This run uses the ASAP7 PDK with modified .lib files. The gates' delay, capacitance and power values were changed, so the results differ from those of the original ASAP7. The other PDK files (.lef, .gds, wire RC) are unchanged.

## src/rtl/seg7_capture_if.sv

```systemverilog
// Display bus between a multiplexed 7-segment drive and the capture block.
// The master side drives the active-low segment/digit lines; the slave side
// returns the decoded nibbles and status pulses.
interface seg7_capture_if #(
  parameter int DIGITS = 4,
  parameter int IDX_W  = 2
);
  logic [6:0]          iSEG;
  logic [DIGITS-1:0]   iDIG_N;
  logic [4*DIGITS-1:0] oHEX;
  logic [DIGITS-1:0]   oERR;
  logic                oUPD;
  logic [IDX_W-1:0]    oIDX;
  logic                oFRAME;

  modport master (
    output iSEG, iDIG_N,
    input  oHEX, oERR, oUPD, oIDX, oFRAME
  );

  modport slave (
    input  iSEG, iDIG_N,
    output oHEX, oERR, oUPD, oIDX, oFRAME
  );
endinterface

```

## src/rtl/seg7_capture.sv

```systemverilog
// Reads back a time-multiplexed, active-low 7-segment display. The combined
// digit-select/segment word must stay identical for STABLE_CYCLES edges before
// it is decoded into a hex nibble and stored against the selected digit.
module seg7_capture #(
  parameter int DIGITS        = 4,
  parameter int IDX_W         = 2,
  parameter int STABLE_CYCLES = 8
) (
  input logic          iCLK,
  input logic          iRST,
  seg7_capture_if.slave bus
);

  localparam int SW    = DIGITS + 7;
  localparam int CNT_W = (STABLE_CYCLES > 2) ? $clog2(STABLE_CYCLES) : 1;
  localparam logic [CNT_W-1:0] CNT_MAX = CNT_W'(STABLE_CYCLES - 1);
  localparam logic [CNT_W-1:0] CNT_PRE = CNT_W'(STABLE_CYCLES - 2);

  logic [SW-1:0]       sample_q;
  logic [CNT_W-1:0]    cnt_q, cnt_d;
  logic [4*DIGITS-1:0] hex_q, hex_d;
  logic [DIGITS-1:0]   err_q, err_d;
  logic [DIGITS-1:0]   seen_q, seen_d;
  logic [IDX_W-1:0]    idx_q, idx_d;
  logic                upd_q, upd_d;
  logic                frame_q, frame_d;

  logic [SW-1:0]     sampleNow;
  logic              isSame;
  logic              capture;
  logic [DIGITS-1:0] digSel;
  logic              selOne;
  logic [IDX_W-1:0]  selIdx;
  logic [DIGITS-1:0] seenHit;
  logic              decValid;
  logic [3:0]        decNib;

  // Inverse of the standard hex-to-7-segment encoder; bit 4 flags a known pattern.
  function automatic logic [4:0] decodeSeg(input logic [6:0] seg);
    logic [4:0] r;
    case (seg)
      7'h40:   r = {1'b1, 4'h0};
      7'h79:   r = {1'b1, 4'h1};
      7'h24:   r = {1'b1, 4'h2};
      7'h30:   r = {1'b1, 4'h3};
      7'h19:   r = {1'b1, 4'h4};
      7'h12:   r = {1'b1, 4'h5};
      7'h02:   r = {1'b1, 4'h6};
      7'h78:   r = {1'b1, 4'h7};
      7'h00:   r = {1'b1, 4'h8};
      7'h18:   r = {1'b1, 4'h9};
      7'h08:   r = {1'b1, 4'hA};
      7'h03:   r = {1'b1, 4'hB};
      7'h46:   r = {1'b1, 4'hC};
      7'h21:   r = {1'b1, 4'hD};
      7'h06:   r = {1'b1, 4'hE};
      7'h0E:   r = {1'b1, 4'hF};
      default: r = 5'b0_0000;
    endcase
    return r;
  endfunction

  // Stability tracking: any change restarts the run, and the counter parks at
  // its top value so a long steady period yields exactly one capture.
  always_comb begin
    sampleNow = {bus.iDIG_N, bus.iSEG};
    isSame    = (sampleNow == sample_q);
    cnt_d     = '0;
    if (isSame) begin
      cnt_d = (cnt_q == CNT_MAX) ? cnt_q : cnt_q + CNT_W'(1);
    end
    capture = isSame && (cnt_q == CNT_PRE);
  end

  // Digit-select qualification and segment decode of the held sample.
  always_comb begin
    digSel = ~sample_q[SW-1:7];
    selOne = (digSel != '0) && ((digSel & (digSel - DIGITS'(1))) == '0);
    selIdx = '0;
    for (int k = 0; k < DIGITS; k++) begin
      if (digSel[k]) selIdx = IDX_W'(k);
    end
    {decValid, decNib} = decodeSeg(sample_q[6:0]);
  end

  // Capture result: update the selected digit, mark it seen, and close a frame
  // once every digit has been captured at least once.
  always_comb begin
    hex_d   = hex_q;
    err_d   = err_q;
    idx_d   = idx_q;
    seen_d  = seen_q;
    upd_d   = 1'b0;
    frame_d = 1'b0;
    seenHit = seen_q | digSel;
    if (capture && selOne) begin
      upd_d = 1'b1;
      idx_d = selIdx;
      for (int k = 0; k < DIGITS; k++) begin
        if (digSel[k]) begin
          if (decValid) begin
            hex_d[4*k +: 4] = decNib;
            err_d[k]        = 1'b0;
          end else begin
            err_d[k] = 1'b1;
          end
        end
      end
      if (seenHit == '1) begin
        frame_d = 1'b1;
        seen_d  = '0;
      end else begin
        seen_d = seenHit;
      end
    end
  end

  // State registers; reset abandons any run by reloading the blank sample.
  always_ff @(posedge iCLK or posedge iRST) begin
    if (iRST) begin
      sample_q <= '1;
      cnt_q    <= '0;
      hex_q    <= '0;
      err_q    <= '0;
      seen_q   <= '0;
      idx_q    <= '0;
      upd_q    <= 1'b0;
      frame_q  <= 1'b0;
    end else begin
      sample_q <= sampleNow;
      cnt_q    <= cnt_d;
      hex_q    <= hex_d;
      err_q    <= err_d;
      seen_q   <= seen_d;
      idx_q    <= idx_d;
      upd_q    <= upd_d;
      frame_q  <= frame_d;
    end
  end

  assign bus.oHEX   = hex_q;
  assign bus.oERR   = err_q;
  assign bus.oIDX   = idx_q;
  assign bus.oUPD   = upd_q;
  assign bus.oFRAME = frame_q;

endmodule
```

## src/flat_wrapper.sv

```systemverilog
// flat-port wrapper written by rule: the top's interface ports become plain ports
module seg7_capture_flat 
#(
  parameter int DIGITS        = 4,
  parameter int IDX_W         = 2,
  parameter int STABLE_CYCLES = 8
)
  (iCLK, iRST, bus_iSEG, bus_iDIG_N, bus_oHEX, bus_oERR, bus_oUPD, bus_oIDX, bus_oFRAME);
  seg7_capture_if #(.DIGITS(DIGITS), .IDX_W(IDX_W)) bus_i ();
  input logic iCLK;
  input logic iRST;
  input wire logic [$bits(bus_i.iSEG)-1:0] bus_iSEG;
  input wire logic [$bits(bus_i.iDIG_N)-1:0] bus_iDIG_N;
  output wire logic [$bits(bus_i.oHEX)-1:0] bus_oHEX;
  output wire logic [$bits(bus_i.oERR)-1:0] bus_oERR;
  output wire logic [$bits(bus_i.oUPD)-1:0] bus_oUPD;
  output wire logic [$bits(bus_i.oIDX)-1:0] bus_oIDX;
  output wire logic [$bits(bus_i.oFRAME)-1:0] bus_oFRAME;
  assign bus_i.iSEG = bus_iSEG;
  assign bus_i.iDIG_N = bus_iDIG_N;
  assign bus_oHEX = bus_i.oHEX;
  assign bus_oERR = bus_i.oERR;
  assign bus_oUPD = bus_i.oUPD;
  assign bus_oIDX = bus_i.oIDX;
  assign bus_oFRAME = bus_i.oFRAME;
  seg7_capture #(.DIGITS(DIGITS), .IDX_W(IDX_W), .STABLE_CYCLES(STABLE_CYCLES)) u_core (.iCLK(iCLK), .iRST(iRST), .bus(bus_i));
endmodule
```

## config.mk

```make
export PLATFORM = asap7
export DESIGN_NAME = seg7_capture_flat
export DESIGN_NICKNAME = d
export VERILOG_FILES = /design/src/rtl/seg7_capture_if.sv /design/src/rtl/seg7_capture.sv /design/src/flat_wrapper.sv
export SDC_FILE = /design/constraint.sdc
export NUM_CORES = 1
export LEC_CHECK = 0
export BC_NLDM_LIB_FILES = /design/modified/asap7sc7p5t_AO_RVT_FF_nldm_211120.lib /design/modified/asap7sc7p5t_INVBUF_RVT_FF_nldm_220122.lib /design/modified/asap7sc7p5t_OA_RVT_FF_nldm_211120.lib /design/modified/asap7sc7p5t_SIMPLE_RVT_FF_nldm_211120.lib /design/modified/asap7sc7p5t_SEQ_RVT_FF_nldm_220123.lib
export BUFFER_PORTS_ARGS = -buffer_cell BUFx2_ASAP7_75t_R
export CAP_MARGIN = 25
export CORE_MARGIN = 2.5
export CORE_UTILIZATION = 35
export CORNER = BC
export DETAILED_ROUTE_END_ITERATION = 16
export GPL_ROUTABILITY_DRIVEN = 0
export PLACE_DENSITY = 0.54
export SLEW_MARGIN = 10
export SYNTH_ARGS = -nofsm -noshare
export SYNTH_HDL_FRONTEND = slang
export SYNTH_SLANG_ARGS = --single-unit
```

## constraint.sdc

```tcl
# times in ps, capacitances in fF
create_clock -name iCLK -period 915 [get_ports iCLK]
set_input_delay 91.5 -clock iCLK [delete_from_list [all_inputs] [get_ports iCLK]]
set_output_delay 91.5 -clock iCLK [all_outputs]
set_load 3 [all_outputs]
```

## asap7_excerpts/config.mk

```make
# From asap7/config.mk (excerpt)
# The design's config.mk overrides what is set with ?=.
export DONT_USE_CELLS          = *x1p*_ASAP7* *xp*_ASAP7*
export DONT_USE_CELLS          += SDF* ICG*
export MIN_ROUTING_LAYER       ?= M2
export MIN_CLK_ROUTING_LAYER   ?= M4
export MAX_ROUTING_LAYER       ?= M7
```

## asap7_excerpts/tech.lef

```lef
# From asap7/lef/asap7_tech_1x_201209.lef (excerpt)
LAYER M1
  TYPE ROUTING ;
  DIRECTION VERTICAL ;
  PITCH 0.036 ;
  WIDTH 0.018 ;
END M1
LAYER M2
  TYPE ROUTING ;
  DIRECTION HORIZONTAL ;
  WIDTH 0.018 ;
  PITCH 0.045 0.036 ;
END M2
LAYER M3
  TYPE ROUTING ;
  DIRECTION VERTICAL ;
  PITCH 0.036 ;
  WIDTH 0.018 ;
END M3
LAYER M4
  TYPE ROUTING ;
  DIRECTION HORIZONTAL ;
  PITCH 0.048 ;
  WIDTH 0.024 ;
END M4
LAYER M5
  TYPE ROUTING ;
  DIRECTION VERTICAL ;
  PITCH 0.048 ;
  WIDTH 0.024 ;
END M5
LAYER M6
  TYPE ROUTING ;
  DIRECTION HORIZONTAL ;
  PITCH 0.064 ;
  WIDTH 0.032 ;
END M6
LAYER M7
  TYPE ROUTING ;
  DIRECTION VERTICAL ;
  PITCH 0.064 ;
  WIDTH 0.032 ;
  TYPE ROUTING ;
  DIRECTION VERTICAL ;
END M7
# From asap7/lef/asap7sc7p5t_28_R_1x_220121a.lef (excerpt)
SITE asap7sc7p5t
  CLASS CORE ;
  SIZE 0.054 BY 0.270 ;
END asap7sc7p5t
```

## asap7_excerpts/setRC.tcl

```tcl
# From asap7/setRC.tcl (excerpt)
# Resistance in kohm and capacitance in fF, per um of wire. Final timing uses extracted values instead.
set_layer_rc -layer M2 -resistance 4.62311E-02 -capacitance 1.84542E-01
set_layer_rc -layer M3 -resistance 3.63251E-02 -capacitance 1.53955E-01
set_layer_rc -layer M4 -resistance 2.03083E-02 -capacitance 1.89434E-01
set_layer_rc -layer M5 -resistance 1.93005E-02 -capacitance 1.71593E-01
set_layer_rc -layer M6 -resistance 1.18619E-02 -capacitance 1.76146E-01
set_layer_rc -layer M7 -resistance 1.25311E-02 -capacitance 1.47030E-01
set_wire_rc -signal -resistance 3.23151E-02 -capacitance 1.73323E-01
set_wire_rc -clock -resistance 5.13971E-02 -capacitance 1.44549E-01
```

## asap7_excerpts/modified/cells.lib

```liberty
/* modified .lib (not the original values) */
/* Excerpt of the modified library that the flow read. It holds, for a selection of cell families,
   the type with the most total area after synthesis of run 1. It also covers part of the worst
   setup path after layout of run 1. Delay tables are given for some arcs of that path, cut to the
   rows and columns near its slews and loads. Where several tables fit an arc's edges, the slowest
   sets its delay; tables that set no delay on this path are left out. The other tables are samples,
   cut to their first index points. All files have the units and conditions of the first. Everything
   else is left out. */
/* /design/modified/asap7sc7p5t_AO_RVT_FF_nldm_211120.lib (modified) */
library (asap7sc7p5t_AO_RVT_FF_nldm_211120) {
  delay_model : table_lookup;
  capacitive_load_unit (1,ff);
  leakage_power_unit : "1pW";
  time_unit : "1ps";
  voltage_unit : "1V";
  input_threshold_pct_fall : 50;
  input_threshold_pct_rise : 50;
  nom_voltage : 0.77;
  output_threshold_pct_fall : 50;
  output_threshold_pct_rise : 50;
  slew_lower_threshold_pct_fall : 10;
  slew_lower_threshold_pct_rise : 10;
  slew_upper_threshold_pct_fall : 90;
  slew_upper_threshold_pct_rise : 90;
  lu_table_template (delay_template_7x7_x1) {
    variable_1 : input_net_transition;
    variable_2 : total_output_net_capacitance;
  }
  power_lut_template (power_template_7x7_x1) {
    variable_1 : input_transition_time;
    variable_2 : total_output_net_capacitance;
  }
  cell (AO211x2_ASAP7_75t_R) {
    area : 0.23328;
    leakage_power () {
      value : 142.199;
    }
    pin (Y) {
      direction : output;
      function : "(A1 * A2) + (B) + (C)";
      timing () {
        related_pin : "A1";
        timing_sense : positive_unate;
        timing_type : combinational;
        cell_rise (delay_template_7x7_x1) {
          index_1 ("40, 80");
          index_2 ("1.44, 2.88, 5.76");
          values ( \
            "40.3014, 43.9554, 50.1298", \
            "50.3249, 54.0019, 60.1885" \
          );
        }
      }
      internal_power () {
        related_pin : "C";
        when : "(!A1 * !A2 * !B)";
        rise_power (power_template_7x7_x1) {
          index_1 ("5, 10");
          index_2 ("1.44, 2.88");
          values ( \
            "0.358571, 0.37618", \
            "0.337812, 0.354134" \
          );
        }
      }
    }
    pin (A1) {
      direction : input;
      capacitance : 1.04899;
    }
    pin (A2) {
      direction : input;
      capacitance : 0.994018;
    }
    pin (B) {
      direction : input;
      capacitance : 0.948973;
    }
    pin (C) {
      direction : input;
      capacitance : 0.991268;
    }
  }
  cell (AO32x1_ASAP7_75t_R) {
    area : 0.11664;
    pin (Y) {
      direction : output;
      function : "(A1 * A2 * A3) + (B1 * B2)";
      timing () {
        related_pin : "B2";
        timing_sense : positive_unate;
        timing_type : combinational;
        when : "(A1 * A2 * !A3 * B1)";
        cell_fall (delay_template_7x7_x1) {
          index_1 ("10, 20");
          index_2 ("1.44, 2.88, 5.76");
          values ( \
            "33.3006, 38.8075, 48.5164", \
            "37.4813, 43.0152, 52.7214" \
          );
        }
      }
    }
    pin (A1) {
      direction : input;
      capacitance : 0.58373;
    }
    pin (A2) {
      direction : input;
      capacitance : 0.493224;
    }
    pin (A3) {
      direction : input;
      capacitance : 0.54332;
    }
    pin (B1) {
      direction : input;
      capacitance : 0.510204;
    }
    pin (B2) {
      direction : input;
      capacitance : 0.465243;
    }
  }
  cell (AOI211x1_ASAP7_75t_R) {
    area : 0.17496;
    pin (Y) {
      direction : output;
      function : "(!A1 * !B * !C) + (!A2 * !B * !C)";
      timing () {
        related_pin : "C";
        timing_sense : negative_unate;
        timing_type : combinational;
        when : "(!A1 * A2 * !B)";
        cell_rise (delay_template_7x7_x1) {
          index_1 ("10, 20");
          index_2 ("0.72, 1.44");
          values ( \
            "13.3155, 17.1442", \
            "16.6074, 21.0143" \
          );
        }
      }
    }
    pin (A1) {
      direction : input;
      capacitance : 0.961558;
    }
    pin (A2) {
      direction : input;
      capacitance : 1.04685;
    }
    pin (B) {
      direction : input;
      capacitance : 1.02383;
    }
    pin (C) {
      direction : input;
      capacitance : 1.11266;
    }
  }
}
/* /design/modified/asap7sc7p5t_INVBUF_RVT_FF_nldm_220122.lib (modified) */
library (asap7sc7p5t_INVBUF_RVT_FF_nldm_211120) {
  lu_table_template (delay_template_7x7_x1) {
    variable_1 : input_net_transition;
    variable_2 : total_output_net_capacitance;
  }
  cell (BUFx2_ASAP7_75t_R) {
    area : 0.0729;
    leakage_power () {
      value : 86.1088;
    }
    pin (Y) {
      direction : output;
      function : "A";
    }
    pin (A) {
      direction : input;
      capacitance : 0.490486;
    }
  }
  cell (BUFx3_ASAP7_75t_R) {
    area : 0.08748;
    pin (Y) {
      direction : output;
      function : "A";
      timing () {
        related_pin : "A";
        timing_sense : positive_unate;
        timing_type : combinational;
        cell_rise (delay_template_7x7_x1) {
          index_1 ("10, 20, 40, 80");
          index_2 ("11.52, 23.04, 46.08");
          values ( \
            "32.6195, 47.2228, 76.1763", \
            "36.4351, 51.0432, 80.0186", \
            "41.772, 56.3154, 85.3062", \
            "48.6289, 63.2596, 92.2571" \
          );
        }
      }
    }
    pin (A) {
      direction : input;
      capacitance : 0.589486;
    }
  }
  cell (INVx1_ASAP7_75t_R) {
    area : 0.04374;
    leakage_power () {
      value : 36.204;
    }
    pin (Y) {
      direction : output;
      function : "!A";
      timing () {
        related_pin : "A";
        timing_sense : negative_unate;
        timing_type : combinational;
        cell_rise (delay_template_7x7_x1) {
          index_1 ("5, 10, 20");
          index_2 ("0.72, 1.44, 2.88");
          values ( \
            "4.7877, 6.60815, 10.1729", \
            "6.15016, 8.15834, 11.707", \
            "8.0783, 10.7458, 14.9491" \
          );
        }
      }
    }
    pin (A) {
      direction : input;
      capacitance : 0.50595;
    }
  }
}
/* /design/modified/asap7sc7p5t_OA_RVT_FF_nldm_211120.lib (modified) */
library (asap7sc7p5t_OA_RVT_FF_nldm_211120) {
  lu_table_template (delay_template_7x7_x1) {
    variable_1 : input_net_transition;
    variable_2 : total_output_net_capacitance;
  }
  power_lut_template (power_template_7x7_x1) {
    variable_1 : input_transition_time;
    variable_2 : total_output_net_capacitance;
  }
  cell (OA21x2_ASAP7_75t_R) {
    area : 0.10206;
    leakage_power () {
      value : 197.716;
    }
    pin (Y) {
      direction : output;
      function : "(A1 * B) + (A2 * B)";
      timing () {
        related_pin : "B";
        timing_sense : positive_unate;
        timing_type : combinational;
        when : "(A1 * !A2)";
        cell_rise (delay_template_7x7_x1) {
          index_1 ("5, 10, 20");
          index_2 ("1.44, 2.88");
          values ( \
            "15.8962, 18.3961", \
            "16.7959, 19.2942", \
            "18.553, 21.0478" \
          );
        }
      }
      internal_power () {
        related_pin : "B";
        when : "(!A1 * A2)";
        rise_power (power_template_7x7_x1) {
          index_1 ("5, 10, 20");
          index_2 ("1.44, 2.88");
          values ( \
            "0.395769, 0.414084", \
            "0.385015, 0.402115", \
            "0.376346, 0.388582" \
          );
        }
      }
    }
    pin (A1) {
      direction : input;
      capacitance : 0.482318;
    }
    pin (A2) {
      direction : input;
      capacitance : 0.505822;
    }
    pin (B) {
      direction : input;
      capacitance : 0.49633;
    }
  }
}
/* /design/modified/asap7sc7p5t_SIMPLE_RVT_FF_nldm_211120.lib (modified) */
library (asap7sc7p5t_SIMPLE_RVT_FF_nldm_250407) {
  lu_table_template (delay_template_7x7) {
    variable_1 : input_net_transition;
    variable_2 : total_output_net_capacitance;
  }
  cell (AND2x2_ASAP7_75t_R) {
    area : 0.08748;
    pin (Y) {
      direction : output;
      function : "(A * B)";
      timing () {
        related_pin : "A";
        timing_sense : positive_unate;
        timing_type : combinational;
        cell_fall (delay_template_7x7) {
          index_1 ("40, 80, 160");
          index_2 ("1.44, 2.88, 5.76");
          values ( \
            "37.6224, 41.1579, 47.0493", \
            "48.81, 52.6405, 58.7619", \
            "64.9547, 69.2172, 75.8158" \
          );
        }
      }
    }
    pin (A) {
      direction : input;
      capacitance : 0.537251;
    }
    pin (B) {
      direction : input;
      capacitance : 0.54816;
    }
  }
  cell (AND3x1_ASAP7_75t_R) {
    area : 0.08748;
    cell_leakage_power : 119.937;
    leakage_power () {
      value : 119.937;
    }
    pin (Y) {
      direction : output;
      function : "(A * B * C)";
    }
    pin (A) {
      direction : input;
      capacitance : 0.620656;
    }
    pin (B) {
      direction : input;
      capacitance : 0.581825;
    }
    pin (C) {
      direction : input;
      capacitance : 0.613146;
    }
  }
  cell (NAND3x1_ASAP7_75t_R) {
    area : 0.16038;
    cell_leakage_power : 112.438;
    leakage_power () {
      value : 112.438;
    }
    pin (Y) {
      direction : output;
      function : "(!A) + (!B) + (!C)";
      timing () {
        related_pin : "A";
        timing_sense : negative_unate;
        timing_type : combinational;
        cell_rise (delay_template_7x7) {
          index_1 ("5, 10, 20");
          index_2 ("0.72, 1.44, 2.88");
          values ( \
            "9.1259, 11.887, 17.109", \
            "11.1731, 13.8679, 19.094", \
            "14.3256, 17.7496, 23.3079" \
          );
        }
      }
    }
    pin (A) {
      direction : input;
      capacitance : 1.44909;
    }
    pin (B) {
      direction : input;
      capacitance : 1.4096;
    }
    pin (C) {
      direction : input;
      capacitance : 1.36008;
    }
  }
  cell (NOR3x1_ASAP7_75t_R) {
    area : 0.16038;
    cell_leakage_power : 72.7301;
    leakage_power () {
      value : 72.7301;
    }
    pin (Y) {
      direction : output;
      function : "(!A * !B * !C)";
      timing () {
        related_pin : "A";
        timing_sense : negative_unate;
        timing_type : combinational;
        cell_rise (delay_template_7x7) {
          index_1 ("5, 10");
          index_2 ("0.72, 1.44, 2.88");
          values ( \
            "6.22164, 8.13588, 11.8159", \
            "7.48525, 9.42513, 13.1155" \
          );
        }
      }
    }
    pin (A) {
      direction : input;
      capacitance : 1.52134;
    }
    pin (B) {
      direction : input;
      capacitance : 1.48028;
    }
    pin (C) {
      direction : input;
      capacitance : 1.43863;
    }
  }
  cell (OR4x1_ASAP7_75t_R) {
    area : 0.10206;
    cell_leakage_power : 94.9232;
    leakage_power () {
      value : 94.9232;
    }
    pin (Y) {
      direction : output;
      function : "(A) + (B) + (C) + (D)";
      timing () {
        related_pin : "A";
        timing_sense : positive_unate;
        timing_type : combinational;
        cell_rise (delay_template_7x7) {
          index_1 ("5, 10, 20");
          index_2 ("0.72, 1.44");
          values ( \
            "11.2774, 13.6059", \
            "12.8887, 15.22", \
            "15.1099, 17.4877" \
          );
        }
      }
    }
    pin (A) {
      direction : input;
      capacitance : 0.46642;
    }
    pin (B) {
      direction : input;
      capacitance : 0.435688;
    }
    pin (C) {
      direction : input;
      capacitance : 0.434757;
    }
    pin (D) {
      direction : input;
      capacitance : 0.447615;
    }
  }
  cell (TIEHIx1_ASAP7_75t_R) {
    area : 0.04374;
    cell_leakage_power : 1.82483;
    leakage_power () {
      value : 1.82483;
    }
    pin (H) {
      direction : output;
      function : "1";
    }
  }
  cell (XOR2x2_ASAP7_75t_R) {
    area : 0.16038;
    cell_leakage_power : 205.036;
    leakage_power () {
      value : 205.036;
    }
    pin (Y) {
      direction : output;
      function : "(A * !B) + (!A * B)";
      timing () {
        related_pin : "A";
        timing_sense : non_unate;
        timing_type : combinational;
        cell_rise (delay_template_7x7) {
          index_1 ("5, 10, 20");
          index_2 ("1.44, 2.88, 5.76");
          values ( \
            "20.185, 22.444, 26.2896", \
            "21.4671, 23.7298, 27.5746", \
            "23.697, 25.9616, 29.8088" \
          );
        }
      }
    }
    pin (A) {
      direction : input;
      capacitance : 0.786703;
    }
    pin (B) {
      direction : input;
      capacitance : 0.854575;
    }
  }
}
/* /design/modified/asap7sc7p5t_SEQ_RVT_FF_nldm_220123.lib (modified) */
library (asap7sc7p5t_SEQ_RVT_FF_nldm_220123) {
  lu_table_template (delay_template_7x7) {
    variable_1 : input_net_transition;
    variable_2 : total_output_net_capacitance;
  }
  power_lut_template (passive_power_template_7x1) {
    variable_1 : input_transition_time;
  }
  cell (DFFASRHQNx1_ASAP7_75t_R) {
    area : 0.37908;
    leakage_power () {
      value : 289.82;
    }
    pin (QN) {
      direction : output;
      function : "IQN";
      timing () {
        related_pin : "CLK";
        timing_sense : non_unate;
        timing_type : rising_edge;
        cell_fall (delay_template_7x7) {
          index_1 ("10, 20, 40");
          index_2 ("5.76, 11.52, 23.04");
          values ( \
            "64.2966, 81.5407, 112.298", \
            "67.4103, 84.6514, 115.402", \
            "72.0117, 89.2633, 120.052" \
          );
        }
      }
    }
    pin (CLK) {
      direction : input;
      capacitance : 0.407553;
      internal_power () {
        when : "(!D * !RESETN * !SETN * !QN)";
        rise_power (passive_power_template_7x1) {
          index_1 ("5, 10");
          values ( \
            "0.67569, 0.665913" \
          );
        }
      }
    }
    pin (D) {
      direction : input;
      capacitance : 0.504977;
    }
    pin (RESETN) {
      direction : input;
      capacitance : 0.650356;
    }
    pin (SETN) {
      direction : input;
      capacitance : 0.943213;
    }
    ff (IQN,IQNN) {
      clear : "!SETN";
      clocked_on : "CLK";
      next_state : "!D";
      preset : "!RESETN";
    }
  }
}
```

Results with the modified .lib:
## Use of the excerpt's cells after synthesis of run 1

Cells by type:

| library cell | number | area (µm²) |
|---|---|---|
| DFFASRHQNx1 | 42 | 15.921 |
| AO211x2 | 12 | 2.799 |
| OA21x2 | 18 | 1.837 |
| INVx1 | 37 | 1.618 |
| XOR2x2 | 9 | 1.443 |
| AND3x1 | 13 | 1.137 |
| OR4x1 | 7 | 0.714 |
| BUFx2 | 9 | 0.656 |
| AND2x2 | 6 | 0.525 |
| AO32x1 | 3 | 0.350 |
| NAND3x1 | 2 | 0.321 |
| NOR3x1 | 2 | 0.321 |
| BUFx3 | 3 | 0.262 |
| AOI211x1 | 1 | 0.175 |
| TIEHIx1 | 1 | 0.044 |
| other types (18) | 59 | 6.838 |
| total | 224 | 34.963 |

## Slew, load and delay along the final worst setup path of run 1

Extracted parasitics: loads include the wires, and delays are computed at the effective capacitance, not at the whole load.

- Path kind: register to register
- Clock arrival at the launching flip-flop: 54.9 ps

Arcs:

| library cell | pins | edge in and out | wire delay to the input (ps) | input slew (ps) | fanout | output load (fF) | arc delay (ps) | arrival at the output (ps) |
|---|---|---|---|---|---|---|---|---|
| DFFASRHQNx1 | CLK to QN | rise to fall | 0.0 | 35.6 | 11 | 8.62 | 78.8 | 133.7 |
| AND2x2 | A to Y | fall to fall | 1.7 | 63.7 | 3 | 1.92 | 45.5 | 180.9 |
| AND3x1 | C to Y | fall to fall | 0.1 | 15.4 | 3 | 1.88 | 26.5 | 207.5 |
| AO32x1 | B2 to Y | fall to fall | 0.2 | 19.2 | 2 | 1.74 | 38.2 | 245.9 |
| AOI211x1 | C to Y | fall to rise | 0.1 | 19.1 | 1 | 0.70 | 16.1 | 262.2 |
| BUFx3 | A to Y | rise to rise | 0.1 | 21.4 | 20 | 22.39 | 47.7 | 309.9 |
| AO211x2 | A1 to Y | rise to rise | 6.7 | 75.4 | 1 | 0.55 | 46.9 | 363.5 |
| OA21x2 | B to Y | rise to rise | 0.0 | 11.2 | 1 | 0.57 | 15.5 | 379.1 |

- Data arrival time: 379.1 ps
- Required time: 958.6 ps
- Path slack: 579.5 ps

Results with the modified .lib:
==> results of run 1 <==
## registers in the layout, indices dropped and copies added (netlist names)
signal,count
u_core.bus.oUPD,1
u_core.bus.oERR,4
u_core.bus.oIDX,2
u_core.cnt_q,3
u_core.bus.oFRAME,1
u_core.sample_q,11
u_core.bus.oHEX,16
u_core.seen_q,4
## layer usage
layer	part of all wire, %	global-route usage (%)	vias to the layer above
M7	0	0	-
M6	0	0	0
M5	1.7	0.724	0
M4	10	1.98	18
M3	47	6.30	94
M2	42	7.90	1213
M1	-	-	861
## path summary, 6_finish.rpt
kind | slack, ps | cells after the start | endpoint | start
worst min-delay path | 34 | 1 | u_core.sample_q[5] | bus_iSEG[5]
max in group asynchronous | 763 | 3 | u_core.sample_q[7] | iRST
worst max register to register | 580 | 7 | u_core.bus.oHEX[9] | u_core.sample_q[2]
worst max-delay path | 580 | 7 | u_core.bus.oHEX[9] | u_core.sample_q[2]
worst min register to register | 40 | 1 | u_core.bus.oHEX[11] | u_core.bus.oHEX[11]
min in group asynchronous | 54 | 2 | u_core.bus.oHEX[0] | iRST
## cell families (layout without fill, tap and decap cells)
group | after synthesis | in the layout
DFF | 42 | 42
xor gates and xnor gates | 13 | 13
buffers and inverters | 54 | 83
AOI/OAI and AO/OA | 55 | 55
other | 1 | 42
and+or+nand+nor | 59 | 59
## cells in the final DEF (no fill, tap or decap), types with 3 or more instances in the layout
cell type and n:
DFFASRHQNx1 42, TIEHIx1 42, BUFx2 41, INVx1 37
OA21x2 18, AND3x1 13, AOI21x1 12, AO211x2 12
AND4x1 10, XOR2x2 9, OR4x1 7, AND2x2 6
OR3x1 3, AND4x2 3, AO32x1 3, NOR2x1 3
XOR2x1 3, NAND2x1 3, OR5x1 3
## Yosys cell counts (2+ instances only)
master / number / share of area (%)
BUFx6f: 4 / 1.7
NAND3x1: 2 / 0.92
NOR3x1: 2 / 0.92
AND4x1: 10 / 2.9
XOR2x2: 9 / 4.1
OR2x2: 2 / 0.50
AND3x1: 13 / 3.3
AND5x1: 2 / 0.67
AOI21x1: 12 / 4.0
AO211x2: 12 / 8.0
AOI22x1: 2 / 0.83
BUFx3: 3 / 0.75
DFFASRHQNx1: 42 / 46
AND2x2: 6 / 1.5
OR3x1: 3 / 0.75
OA21x2: 18 / 5.3
NOR2x1: 3 / 0.75
NAND2x1: 3 / 0.75
OAI22x1: 2 / 0.83
XOR2x1: 3 / 1.5
AND4x2: 3 / 1.0
AO21x1: 2 / 0.50
OR5x1: 3 / 1.0
OR4x1: 7 / 2.0
OAI21x1: 2 / 0.67
AO32x1: 3 / 1.0
INVx1: 37 / 4.6
BUFx2: 9 / 1.9
## worst max-delay path: cells and delay by family, from the launching register on
| family | cells | cell delay [ps] |
|---|---|---|
| flip-flops | 1 | 79 |
| buffers and inverters | 1 | 48 |
| AND/OR/NAND/NOR | 2 | 72 |
| AO/OA/AOI/OAI | 4 | 117 |
## power breakdown
group / internal (W) / leakage [nW] / switching, W
clock network: 0.0000127 / 0.414 / 0.0000208
registers: 0.0000981 / 7.24 / 0.00000213
logic: 0.0000105 / 22.7 / 0.00000789
total: 0.000121 / 30.3 / 0.0000309
## through the flow
step	utilization (%)	total power, W
finish	42.3	0.000152
global route	42.3	0.000156
CTS	42.3	0.000153
detailed placement	41.7	0.000122
global placement	41.4	0.000121
floorplan	-	0.000120
## layout make-up
cell class | instances | area [um^2]
Clock buffer | 5 | 0.365
Clock inverter | 3 | 0.248
Fill cell | 500 | 55.7
Inverter | 37 | 1.62
Multi-Input combinational cell | 127 | 15.8
Sequential cell | 42 | 15.9
Tap cell | 72 | 2.10
Tie cell | 42 | 1.84
Timing Repair Buffer | 38 | 3.03
==> summary.md, run 1 <==
| Metric | Value |
|---|---|
| Crit path cell chain | `AND2x2 > AND3x1 > AO32x1 > AOI211x1 > BUFx3 > AO211x2 > OA21x2` |
| Status | `finished, final reports clean` |
| Worst-case clock buffer depth | `2` |
| Hold WC Path Type | `input port to flip-flop` |
| Via count | `2186` |
| Detail Route Antenna Nets | `0` |
| M3 Wirelength | `293 um` |
| Post-DR vias/cell | `5.97` |
| Worst-Margin Slew | `111 ps` |
| Post CTS Setup Buffer Count | `0` |
| CTS clk-pin slew, worst paths | `36 ps` |
| Main combinational cell family by area after synthesis | `compound AO/OA/AOI/OAI gates` |
| Post-synthesis average cell area | `0.156 um^2` |
| Routed WL | `630 um` |
| Unrepaired setup endpoints after global routing | `false` |
| M4 Wirelength | `63 um` |
| Port Buffers | `36` |
| Kind of critical path | `flip-flop to flip-flop` |
| Peak VDD IR | `0.000864 V` |
| Area Overhead vs Synth | `16.9%` |
| Minimum clock period | `335 ps` |
| Largest net degree at the start of global routing | `23` |
| Fin. max-slew vios | `0` |
| Synth cell types | `33` |
| Residual DRC | `0` |
| Clock sinks | `42` |
| Placed cells | `358` |
| Vias in the first global route | `1991` |
| Final setup skew | `5.19 ps` |
| Post-route cell area | `40.9 um^2` |
| DIE HEIGHT | `15.0 um` |
| Max_cap viols | `0` |
| CTS tree | `done` |
| Slew HR | `65.4%` |
| Post-synthesis adder-cell area fraction | `0%` |
| Root buffer cell | `BUFx2` |
| WP data required | `959 ps` |
| Xor/xnor share of the synthesized area | `6.09%` |
| Worst endpoint data arrival time | `379 ps` |
| DP Area | `40.3 um^2` |
| Crit start category | `flip-flop` |
| Worst-path fanout max | `20` |
| DR pass1 iterations | `2` |
| GRT Residual Overflow | `0` |
| Htree depth | `2` |
| Fin worst setup slack | `580 ps` |
| Starting density of the core | `36.2%` |
| ANT cells | `0` |
| I/O Pins | `37` |
| CP max stage delay | `79 ps` |
| Site Rows | `36` |
| Dpl ws | `568 ps` |
| HPWL after detailed placement | `512 um` |
| Main synth FF type | `DFFASRHQNx1` |
| Simple-gate area share of the yosys netlist | `17.0%` |
| CTS resizes | `0` |
| Clock latency on the worst-skew pair | `56 ps` |
| Net total in the final layout | `306` |
| GRT Overall Usage | `3.46%` |
| YS warnings | `1` |
| Die area | `225 um^2` |
| Mapped Area | `35.0 um^2` |
| Final hold vios | `0` |
| Asr flop ratio synth | `100%` |
| PD cells | `3720 nW/um^2` |
| Syn Inst Count | `224` |
| M2 wire length | `262 um` |
| Total CTS buffers | `5` |
| Slowest CP cell | `DFFASRHQNx1` |
| Finish-stage setup viols | `0` |
| FF+latch count, synth | `42` |
| Hold-fix buffers, CTS | `0` |
| Worst hold slack | `33.9 ps` |
| Period utilization | `36.7%` |
| Die width | `15.0 um` |
| Sequential area share after synthesis | `45.5%` |
| Fmax | `2980 MHz` |
| Iteration-0 DRC Markers | `27` |
| Global-route wire length before repair | `1020 um` |
| Layout cell share with drive strength beyond 1 | `33.0%` |
| Crit. End Element | `flip-flop` |
| Setup TNS | `0 ps` |
| Final non-filler cell total | `366` |
| Compound-cell area share of the yosys netlist | `22.0%` |
| Routed wire per std cell | `1.72 um` |
| LEAKAGE | `30.3 nW` |
| CORE AREA | `96.6 um^2` |
(Power assumes the default switching activity.)
==> run 2, diff against run 1 <==
Settings changed: ABC_AREA set to 1, PLACE_DENSITY 0.54 to 0.55.
Clock period 915 ps to 270 ps, I/O delays scaled along.
Results with the modified .lib:
==> run 2 against run 1 <==
  * Clock power grew to 4.1 times the previous value
  * Clock skew shrank 1.9 ps
  * Via count grew 12%
  * Sequential power grew to 3.2 times the previous value
  * Critical path type unchanged
  * Synthesized area grew 15%
  * Utilization grew 1.7 points
  * Setup slack lost 570 ps
==> summary.md, run 2 <==
| Metric | Value |
|---|---|
| Finish-stage setup viols | `0` |
| Post-route cell area | `48.1 um^2` |
| Syn Inst Count | `279` |
| DR pass1 iterations | `3` |
| Max reg flops | `16` |
| Top Metal Used | `M5` |
| Crit path cell chain | `INVx1 > NOR2x2 > NAND2x2 > OAI22x1 > NOR2x1 > NAND2x2 > NOR2x2 > BUFx6f > OAI21x1 > OAI21x1` |
| Routed WL | `714 um` |
| Root buffer cell | `BUFx4` |
| Net total in the final layout | `392` |
| Max_cap viols | `0` |
| M3 Wirelength | `347 um` |
| LEAKAGE | `32.5 nW` |
| Site Rows | `38` |
| Placed cells | `426` |
| DP Area | `45.8 um^2` |
| Post-DR vias/cell | `5.38` |
| M4 Wirelength | `56 um` |
| CORE AREA | `109 um^2` |
| Critical path's top delay family | `simple AND/OR/NAND/NOR gates` |
| WP data required | `315 ps` |
| Worst R2R Start | `u_core.sample_q[3]` |
| Worst R2R Setup Slack | `13 ps` |
| CTS clk-pin slew, worst paths | `23 ps` |
| Area Overhead vs Synth | `19.7%` |
| GRT Residual Overflow | `0` |
| PD cells | `11600 nW/um^2` |
| Crit start category | `flip-flop` |
| Largest net degree at the start of global routing | `26` |
| ANT cells | `0` |
| Hold-fix buffers, CTS | `22` |
| Residual DRC | `0` |
| HPWL after detailed placement | `604 um` |
| Commonest non-fill, non-tap cells in the layout | `60 x BUFx2, 47 x INVx1, 47 x OAI21x1, 42 x DFFASRHQNx1, 42 x TIEHIx1` |
| Status | `finished, final reports clean` |
| Detail Route Antenna Nets | `0` |
| Die area | `247 um^2` |
| Period utilization | `95.2%` |
| Post-synthesis average cell area | `0.144 um^2` |
| Post-synthesis adder-cell area fraction | `0%` |
| Worst-Margin Slew | `144 ps` |
| CTS resizes | `0` |
| CP max stage delay | `67 ps` |
| Htree depth | `2` |
| Worst-case clock buffer depth | `2` |
| Area contributors post-synth | `DFFASRHQNx1 40%, OAI21x1 14%, NOR2x1 6.5%` |
| Synth cell count leaders | `47 x INVx1, 47 x OAI21x1, 42 x DFFASRHQNx1, 30 x NOR2x1, 26 x NAND2x1` |
| Peak VDD IR | `0.00344 V` |
| Final hold vios | `0` |
| Minimum clock period | `257 ps` |
| Commonest non-fill, non-tap cell in the layout | `BUFx2` |
| Synth cell types | `30` |
| Overall Power | `0.000556 W` |
| Fmax | `3890 MHz` |
| Total CTS buffers | `5` |
| Compound-cell area share of the yosys netlist | `19.1%` |
| Via count | `2453` |
| Worst-path fanout max | `12` |
| Top cell type's share of synthesized area | `39.6%` |
| Reg-to-reg endpoint | `u_core.bus.oHEX[8]` |
| Slew HR | `55.0%` |
| Simple-gate area share of the yosys netlist | `25.6%` |
| Crit. End Element | `flip-flop` |
| Final setup skew | `3.30 ps` |
| Final non-filler cell total | `456` |
| Finished Core Util | `44.1%` |
| Clock latency on the worst-skew pair | `60 ps` |
| Slowest CP cell | `DFFASRHQNx1` |
| Clock sinks | `42` |
| Port Buffers | `36` |
| Xor/xnor share of the synthesized area | `4.79%` |
| Asr flop ratio synth | `100%` |
| Filler cells | `599` |
| Main combinational cell family by area after synthesis | `simple AND/OR/NAND/NOR gates` |
| Fin. max-slew vios | `0` |
| Iteration-0 DRC Markers | `36` |
| Starting density of the core | `36.8%` |
| Vias in the first global route | `2387` |
| Sum of buffers and inverters on the critical path | `2` |
| YS warnings | `1` |
| Synth area leader | `DFFASRHQNx1` |
| CTS tree | `done` |
| Layout cell share with drive strength beyond 1 | `29.2%` |
| Mapped Area | `40.2 um^2` |
| M2 wire length | `298 um` |
| Main synth FF type | `DFFASRHQNx1` |
| Setup TNS | `0 ps` |
| Kind of critical path | `flip-flop to flip-flop` |
| FF+latch count, synth | `42` |
| FF-to-FF path depth | `10` |
| Die width | `15.7 um` |
| Unrepaired setup endpoints after global routing | `false` |
| GRT Overall Usage | `3.64%` |
| I/O Pins | `37` |
| DIE HEIGHT | `15.7 um` |
| Routed wire per std cell | `1.57 um` |
| Sequential area share after synthesis | `39.6%` |
| Hold WC Path Type | `input port to async pin` |
| Post CTS Setup Buffer Count | `0` |
| Global-route wire length before repair | `1170 um` |
| Worst endpoint data arrival time | `302 ps` |
==> run 2: cell count changes after synthesis, moves of 9 or more <==
cell,change
AO211x2,-12
AND3x1,-13
OA21x2,-16
NAND2x1,+23
OAI21x1,+45
AND4x1,-9
INVx1,+10
XNOR2x2,+10
NOR2x1,+27
==> run 2: final cells by class <==
class                           instances  area [um^2]  share of cell area, %
Sequential cell                        42         15.9                   33.1
Clock buffer                            7        0.656                   1.36
Tap cell                               76         2.22                   4.61
Inverter                               56         2.71                   5.64
Timing Repair Buffer                   64         4.81                   10.0
Tie cell                               42         1.84                   3.82
Clock inverter                          1       0.0729                  0.152
Multi-Input combinational cell        168         19.9                   41.3
==> run 2: power by group <==
part | internal [W] | switching (W) | total (W)
registers | 0.000318 | 0.00000764 | 0.000325
logic | 0.0000486 | 0.0000449 | 0.0000935
clock network | 0.0000708 | 0.0000659 | 0.000137
total | 0.000437 | 0.000118 | 0.000556
==> run 2: per-layer routing <==
| layer | vias to the layer above | GRT usage, % |
|---|---|---|
| M1 | 1022 | - |
| M2 | 1342 | 7.92 |
| M3 | 69 | 7.22 |
| M4 | 20 | 1.83 |
| M5 | 0 | 0.729 |
| M6 | 0 | 0 |
| M7 | - | 0 |
==> run 2: cells by family after synthesis <==
| family | Yosys count |
|---|---|
| AND/OR/NAND/NOR | 91 |
| buffers and inverters | 68 |
| AO/OA/AOI/OAI | 65 |
| flip-flops | 42 |
| XOR/XNOR | 12 |
| other | 1 |
==> run 2: through the flow <==
| stage | hold WS, ps | worst slack, ps |
|---|---|---|
| after floorplan | 15.9 | 24.6 |
| after global placement | 33.5 | 21.2 |
| after detailed placement | 33.6 | 19.6 |
| after CTS | 1.64 | 16.0 |
| after global routing | 1.31 | 2.69 |
| final | 1.35 | 12.9 |
==> run 2: worst max path at each step <==
stage                                   from  cells after the start  slack, ps            endpoint
after floorplan           u_core.sample_q[0]                     11         25  u_core.bus.oHEX[0]
after CTS                 u_core.sample_q[3]                     10         16  u_core.bus.oHEX[8]
after detailed placement  u_core.sample_q[3]                     10         20  u_core.bus.oHEX[8]
after global placement    u_core.sample_q[3]                     10         21  u_core.bus.oHEX[0]
after global routing      u_core.sample_q[3]                     10          3  u_core.bus.oHEX[8]
final                     u_core.sample_q[3]                     10         13  u_core.bus.oHEX[8]
==> run 3, diff against run 2 <==
Settings changed: CAP_MARGIN 25 to not set, CORE_UTILIZATION 35 to 40, PLACE_DENSITY 0.55 to 0.59.
Clock period 270 ps to 240 ps, I/O delays scaled along.
Results with the modified .lib:
==> run 3 against run 2 <==
  * Cell count up 8.1%
  * Via count grew 7.1%
  * Count of clock-buffer cells in the layout fell by 1
  * Sequential share of layout area is 3.1 points lower
  * Power rose by 15%
  * Routed wire length is 12% higher
  * Register-to-register slack lost 10 ps
  * Critical path type unchanged
==> summary.md, run 3 (synthesized netlist as in run 2, its figures left out) <==
| Metric | Value |
|---|---|
| ANT cells | `0` |
| LEAKAGE | `37.7 nW` |
| PD cells | `12000 nW/um^2` |
| CORE AREA | `96.6 um^2` |
| Final hold vios | `0` |
| Residual DRC | `0` |
| Post-route cell area | `53.1 um^2` |
| Filler cells | `551` |
| Period utilization | `98.9%` |
| Kind of critical path | `flip-flop to flip-flop` |
| M2 Use GR | `9.28%` |
| Critical path's top delay family | `flip-flops` |
| Crit path cell chain | `BUFx3 > NOR2x2 > NAND2x1 > OAI22x1 > NOR2x1 > NAND2x2 > BUFx3 > OAI21x1 > OAI21x1` |
| Worst endpoint data arrival time | `278 ps` |
| CP max stage delay | `69 ps` |
| Worst-Margin Slew | `78.9 ps` |
| Detail Route Antenna Nets | `0` |
| Iteration-0 DRC Markers | `21` |
| Final setup skew | `6.07 ps` |
| GRT Residual Overflow | `0` |
| Worst-path fanout max | `5` |
| Die area | `226 um^2` |
| Fin. max-slew vios | `0` |
| Status | `finished, final reports clean` |
| M4 Usage GRT | `1.80%` |
| Max_cap viols | `0` |
| Port Buffers | `36` |
| Commonest non-fill, non-tap cells in the layout | `70 x BUFx2, 47 x OAI21x1, 44 x INVx1, 42 x DFFASRHQNx1, 42 x TIEHIx1` |
| DIE HEIGHT | `15.0 um` |
| Clock sinks | `42` |
| Via count | `2628` |
| Net total in the final layout | `434` |
| Slew HR | `75.3%` |
| Post-DR vias/cell | `5.33` |
| DR pass1 iterations | `3` |
| GRT Overall Usage | `4.20%` |
| I/O Pins | `37` |
| Vias in the first global route | `2529` |
| Routed WL | `802 um` |
| Max reg flops | `16` |
| Finish-stage setup viols | `0` |
| Fin worst setup slack | `2.71 ps` |
| Worst-case clock buffer depth | `2` |
| Largest net degree at the start of global routing | `35` |
| CTS tree | `done` |
| Crit. End Element | `flip-flop` |
| Commonest non-fill, non-tap cell in the layout | `BUFx2` |
| Fmax | `4210 MHz` |
| Starting density of the core | `41.6%` |
| Peak VDD IR | `0.00375 V` |
| Sum of buffers and inverters on the critical path | `2` |
| Area Overhead vs Synth | `32.1%` |
| Root buffer cell | `BUFx2` |
| Htree depth | `2` |
| Dpl ws | `2.68 ps` |
| Layout cell share with drive strength beyond 1 | `39.7%` |
| Clock latency on the worst-skew pair | `56 ps` |
| Global-route wire length before repair | `1250 um` |
| GRT busiest layer | `M2` |
| Setup TNS | `0 ps` |
| Unrepaired setup endpoints after global routing | `true` |
| HPWL after detailed placement | `616 um` |
| WP data required | `280 ps` |
| Site Rows | `36` |
| Routed wire per std cell | `1.63 um` |
| Minimum clock period | `237 ps` |
| CTS clk-pin slew, worst paths | `38 ps` |
| Crit start category | `flip-flop` |
| M3 Resource Use GR | `8.59%` |
| DP Area | `47.1 um^2` |
| Slowest CP cell | `DFFASRHQNx1` |
| Hold WC Path Type | `input port to flip-flop` |
| Total CTS buffers | `5` |
| Die width | `15.0 um` |
==> run 3: cell count changes in the layout (fill, tap and decap cells not counted), moves of 3 or more <==
cell and delta:
BUFx3 +26, BUFx2 +10, BUFx6f +8, BUFx4 -5, NAND2x1 -5, NAND2x2 +5
NAND3x1 -4, NAND3x2 +4, NOR2x1 -4, NOR2x2 +4, INVx1 -3, INVx2 +3
==> run 3: path summary, 6_finish.rpt <==
check,cells after the start,from,slack [ps],endpoint
worst min register to register,1,u_core.bus.oHEX[3],40,u_core.bus.oHEX[3]
worst max-delay path,9,u_core.sample_q[2],3,u_core.bus.oHEX[9]
max in group asynchronous,5,iRST,148,u_core.sample_q[10]
worst max register to register,9,u_core.sample_q[2],3,u_core.bus.oHEX[9]
worst min-delay path,3,bus_iDIG_N[1],4,u_core.sample_q[8]
min in group asynchronous,4,iRST,11,u_core.bus.oHEX[12]
==> run 3: metrics by stage <==
step           hold slack [ps]  instances  power, W  utilization, %
6_report                  4.47        493  0.000639            55.0
5_1_grt                  0.446        493  0.000656            55.0
4_1_cts                  0.180        468  0.000625            51.4
3_5_place_dp              30.3        437  0.000484            48.8
3_3_place_gp              30.2        437  0.000484            48.8
2_1_floorplan             12.9        320  0.000469               -
==> run 3: worst min-delay path, stage by stage <==
cell   delay, ps
BUFx2         15
BUFx2         20
BUFx2         19
==> run 3: layout make-up <==
class	instances	area, um^2	share of cell area [%]
tap	72	2.10	3.96
multi-input combinational	169	21.1	39.7
timing repair buffer	105	8.76	16.5
clock buffer	6	0.539	1.02
tie	42	1.84	3.46
inverter	56	2.76	5.19
sequential	42	15.9	30.0
clock inverter	1	0.0729	0.137
==> run 3: what timing repair did <==
item,4_1_cts,5_1_grt
hold buffers,24,5
endpoints found under the hold margin,19,5
resized for setup,2,18
endpoints found under the setup margin,9,20
cloned,0,1
setup buffers,0,19
pin swaps,2,16
==> run 3: metal layers <==
metal	share of wire [%]	wire, um
M2	39	315
M3	52	414
M4	7.4	59
M5	1.5	12
M6	0	0
M7	0	0
==> run 3: power breakdown <==
group | internal (W) | leakage (nW) | switching (W)
combinational | 0.0000750 | 30.2 | 0.0000629
sequential | 0.000358 | 7.05 | 0.00000528
clock | 0.0000630 | 0.420 | 0.0000750
